<file path="src/rtl/serial_xnor_correlator.sv">
// serial_xnor_correlator: serial-in sliding window compared against a loadable
// reference pattern by XNOR; counts agreeing positions and pulses detect when
// the full window agrees in at least THRESH positions.
//   clk         system clock, rising edge
//   rst_n       asynchronous active-low reset
//   pat_load    load pat_in as reference; clears window, fill and outputs
//   pat_in      reference pattern (WIDTH bits)
//   bit_valid   shift bit_in into the window this cycle
//   bit_in      serial data, pattern MSB first
//   match_cnt   registered XNOR popcount of window vs pattern
//   window_full at least WIDTH bits shifted since reset/load
//   detect      one-cycle detection pulse
//   hits        saturating count of detect pulses (cleared by reset only)
module serial_xnor_correlator #(
   parameter int WIDTH  = 8,
   parameter int THRESH = 8,
   parameter int CNT_W  = 4
) (
   input  logic             clk,
   input  logic             rst_n,
   input  logic             pat_load,
   input  logic [WIDTH-1:0] pat_in,
   input  logic             bit_valid,
   input  logic             bit_in,
   output logic [CNT_W-1:0] match_cnt,
   output logic             window_full,
   output logic             detect,
   output logic [7:0]       hits
);
   localparam logic [CNT_W-1:0] FULL = CNT_W'(WIDTH);
   localparam logic [CNT_W-1:0] THR  = CNT_W'(THRESH);
   logic [WIDTH-1:0] pattern, window, win_nx, agree;
   logic [CNT_W-1:0] fill, fill_nx, cnt_nx;
   logic             det_nx;
   // Everything is evaluated on the window that already includes bit_in,
   // so the registered outputs reflect the bit sampled at the same edge.
   always_comb begin
      win_nx  = {window[WIDTH-2:0], bit_in};
      fill_nx = (fill == FULL) ? fill : fill + CNT_W'(1);
      agree   = ~(win_nx ^ pattern);
      cnt_nx  = '0;
      for (int i = 0; i < WIDTH; i++) cnt_nx = cnt_nx + CNT_W'(agree[i]);
      det_nx  = (fill_nx == FULL) && (cnt_nx >= THR);
   end
   always_ff @(posedge clk or negedge rst_n) begin
      if (!rst_n) begin
         pattern     <= '0;
         window      <= '0;
         fill        <= '0;
         match_cnt   <= '0;
         window_full <= 1'b0;
         detect      <= 1'b0;
         hits        <= '0;
      end else if (pat_load) begin
         pattern     <= pat_in;
         window      <= '0;
         fill        <= '0;
         match_cnt   <= '0;
         window_full <= 1'b0;
         detect      <= 1'b0;
      end else if (bit_valid) begin
         window      <= win_nx;
         fill        <= fill_nx;
         match_cnt   <= cnt_nx;
         window_full <= fill_nx == FULL;
         detect      <= det_nx;
         if (det_nx && hits != 8'hFF) hits <= hits + 8'd1;
      end else begin
         detect      <= 1'b0;
      end
   end
endmodule

</file>
<file path="config.mk">
export PLATFORM = ihp-sg13g2
export DESIGN_NAME = serial_xnor_correlator
export DESIGN_NICKNAME = d
export VERILOG_FILES = /design/src/rtl/serial_xnor_correlator.sv
export SDC_FILE = /design/constraint.sdc
export NUM_CORES = 1
export LEC_CHECK = 0
export ABC_AREA = 1
export BUFFER_PORTS_ARGS = -buffer_cell sg13g2_buf_2
export CORE_ASPECT_RATIO = 0.9
export CORE_MARGIN = 20
export CORE_UTILIZATION = 45
export CTS_BUF_LIST = sg13g2_buf_8
export DETAILED_ROUTE_END_ITERATION = 8
export PLACE_DENSITY = 0.68
export REMOVE_ABC_BUFFERS = 1
export SYNTH_ARGS = -nofsm -noshare
export SYNTH_HDL_FRONTEND = slang
export SYNTH_SLANG_ARGS = --single-unit
</file>
<file path="constraint.sdc">
create_clock -name clk -period 2.4 [get_ports clk]
set_input_delay 0.12 -clock clk [delete_from_list [all_inputs] [get_ports clk]]
set_output_delay 0.12 -clock clk [all_outputs]
set_load 0.1 [all_outputs]
</file>
==> flow_summary.json <==
{
  "p_leak_nw": 205,
  "status": "completed",
  "firstDrtPassIters": 4,
  "r2r_slack_ps": 650,
  "synth_top_area_cell": "dfrbpq_1",
  "drv_fanout": 0,
  "cts_made_buffers": 9,
  "cap_violations": 0,
  "antenna_cells": 0,
  "cts_max_level": 3,
  "worst_slew_pin_slew_ps": 253,
  "num-fill-cells": 374,
  "synthFlopType": "dfrbpq_1",
  "ant_nets": 0,
  "vias_per_cell": 5.52,
  "area_growth_pct": 16.6,
  "ctsLongestPathBuffers": 2,
  "switchingPower_uw": 298,
  "yosys.area_share.xor_xnor": 0.0875,
  "syn_inst": 195,
  "worstPathMaxFanout": 7,
  "crit_slowest_cell": "nand3_1",
  "cp_cell_sequence": "xnor2_1 -> nand2_2 -> nand3_1 -> nand3b_1 -> nand2_2 -> nand2_2 -> nand3_1 -> nand2_1 -> nand2_2 -> nand3_1 -> nor3_2 -> nand3_1 -> nand2_1 -> nand2_1",
  "ys_ff_latch": 33,
  "fin_crit_ps": 1750,
  "initial_core_util": 0.475,
  "avgSynthCellArea_um2": 16.2,
  "die_area_um2": 15300,
  "worstSetupPathType": "register to register",
  "cts.repair.resized": 0,
  "grt_pass1_wl_um": 8730,
  "clock_skew_ps": 1.58,
  "switching_share": 0.210,
  "portBuffers": 26,
  "cp.arrival_ps": 1790,
  "fp.dieW_um": 128,
  "endpoint_kind": "register",
  "finalHoldViolations": 0,
  "grt.overflow.total": 0,
  "p_clk_frac": 0.315,
  "grt_usage": 0.0525,
  "core_area_um2": 6640,
  "multi_input_area_um2": 1390,
  "regToRegStartpoint": "window[0]",
  "clock.fmax_mhz": 572,
  "syn_area_um2": 3150,
  "power.density_nw_per_um2": 387,
  "synth_compound_area_frac": 0.0598,
  "post-dp-hpwl_um": 4050,
  "max-vdd-ir-drop_v": 0.00344,
  "fin_crit_sh": 0.729,
  "setup_violations": 0,
  "nets": 252,
  "gp_congestion": 0.472,
  "critPathRequiredTime_ps": 2440,
  "via_count": 1347,
  "slew_violations": 0,
  "clk_pin_slew_ps": 30,
  "crit_cells": 14,
  "endpoint": "hits[5]",
  "grt_pass1_vias": 1424,
  "remaining_drc_errors": 0,
  "clkLatencyLatePin_ps": 170,
  "cp-startpoint": "window[0]",
  "rsz0062_at_grt": "false",
  "crit_buf_inv": 0,
  "nWellTaps": 0,
  "synth-simple-area-share": 0.249,
  "final_util": 0.554,
  "die_y_um": 119,
  "cts_setup_buffers": 0,
  "grt_max_degree": 9,
  "synth_comb_area_leader": "simple AND/OR/NAND/NOR gates",
  "cp-start-kind": "register",
  "dr.first_iter.drc_count": 44,
  "hp-class": "input port to register",
  "drive_gt1_frac": 0.184,
  "ys_warn_count": 1,
  "cts_sinks": 33,
  "rows": 20,
  "slowest_delay_ps": 260,
  "worst_r2r_path_depth": 14,
  "wl_per_cell_um": 21.6,
  "comb_power_share": 0.130,
  "synth_top_area_frac": 0.513,
  "slew_headroom": 0.899,
  "timing.hold.ws_ps": 140,
  "clockRootBuffer": "buf_8",
  "io_pins": 27,
  "ff_latch_area_um2": 1620,
  "cts_tree": "done",
  "setup_tns_ps": 0,
  "synth.area.top_cells": "dfrbpq_1 (51%), nand2_1 (10%), xnor2_1 (6.0%)",
  "muxShareOfSynthArea": 0.0460,
  "p_int_mw": 1.12,
  "power_frac_seq": 0.555,
  "seq_area_frac_synth": 0.513,
  "cp_top_family": "simple AND/OR/NAND/NOR gates",
  "postCtsHoldBufs": 0,
  "drt-total-wl_um": 5270,
  "synth_cell_type_count": 21,
  "antenna_found_initial": 0,
  "r2r-end": "hits[5]"
}
-- state kept, by name (all words and copies together) (netlist names) --
| name | flops |
|---|---|
| match_cnt | 4 |
| pattern | 8 |
| detect | 1 |
| hits | 8 |
| window_full | 1 |
| window | 7 |
| fill | 4 |
-- how the worst min path moves through the flow --
| stage | startpoint | endpoint | cells after the start |
|---|---|---|---|
| floorplan | rst_n | detect | 0 |
| global placement | match_cnt[1] | match_cnt[1] | 2 |
| detailed placement | match_cnt[1] | match_cnt[1] | 2 |
| CTS | pat_in[7] | pattern[7] | 2 |
| global route | pat_in[0] | pattern[0] | 2 |
| finish | pat_in[7] | pattern[7] | 2 |
-- through the flow --
stage / setup slack (ps) / cells / area [µm²] / power (mW)
2_1_floorplan: 748 / 193 / 3120 / 0.933
3_3_place_gp: 724 / 228 / 3430 / 0.977
3_5_place_dp: 666 / 228 / 3430 / 0.980
4_1_cts: 661 / 244 / 3680 / 1.43
5_1_grt: 359 / 244 / 3680 / 1.48
6_report: 651 / 244 / 3680 / 1.42
-- synthesized netlist by cell type, types with 6 or more instances --
library cell,count
nand2_1,44
dfrbpq_1,33
inv_1,21
o21ai_1,16
nand3_1,13
xnor2_1,13
mux2_1,8
nor2_1,8
nand2_2,7
nand4_1,6
xor2_1,6
-- routing by layer --
metal	GRT usage	part of all wire	vias up	routed length, µm
Metal5	0	0	-	0
Metal4	0	0.021	0	112
Metal3	0.0858	0.44	23	2350
Metal1	-	-	757	-
Metal2	0.129	0.53	567	2820
-- cell families after synthesis --
logic type | after synthesis
XOR/XNOR | 19
flip-flops | 33
multiplexers | 8
AO/OA/AOI/OAI | 20
AND/OR/NAND/NOR | 92
buffers and inverters | 23
-- worst reg2reg max path, delay by kind of cell, from the launching register on --
| family | cells | stage delay [ps] |
|---|---|---|
| xor+xnor | 1 | 140 |
| flops | 1 | 220 |
| simple gates | 13 | 1270 |
-- cell type report --
class | count | share of cell area
Clock inverter | 7 | 0.0104
Clock buffer | 9 | 0.0577
Multi-Input combinational cell | 139 | 0.379
Inverter | 21 | 0.0311
Sequential cell | 33 | 0.440
Timing Repair Buffer | 35 | 0.0819
-- power groups by stage --
stage	combinational, mW	clock [mW]	sequential, mW
2_1_floorplan	0.104	0	0.829
3_3_place_gp	0.182	0	0.795
3_5_place_dp	0.185	0	0.796
4_1_cts	0.185	0.457	0.790
5_1_grt	0.207	0.483	0.792
6_report	0.185	0.448	0.789
-- cells in the final DEF (no fill, tap or decap) --
cell type | synthesis | layout
a21o_1 | 2 | 2
a21oi_1 | 2 | 2
and2_1 | 2 | 2
buf_1 | 0 | 9
buf_2 | 0 | 26
buf_8 | 0 | 9
dfrbpq_1 | 33 | 33
inv_1 | 21 | 28
mux2_1 | 8 | 8
nand2_1 | 44 | 44
nand2_2 | 7 | 7
nand2b_1 | 3 | 3
nand3_1 | 13 | 13
nand3b_1 | 1 | 1
nand4_1 | 6 | 6
nor2_1 | 8 | 8
nor2_2 | 1 | 1
nor2b_1 | 3 | 3
nor3_1 | 2 | 2
nor3_2 | 2 | 2
o21ai_1 | 16 | 16
xnor2_1 | 13 | 13
xor2_1 | 6 | 6
No activity file was read; power rests on OpenSTA's default activity.
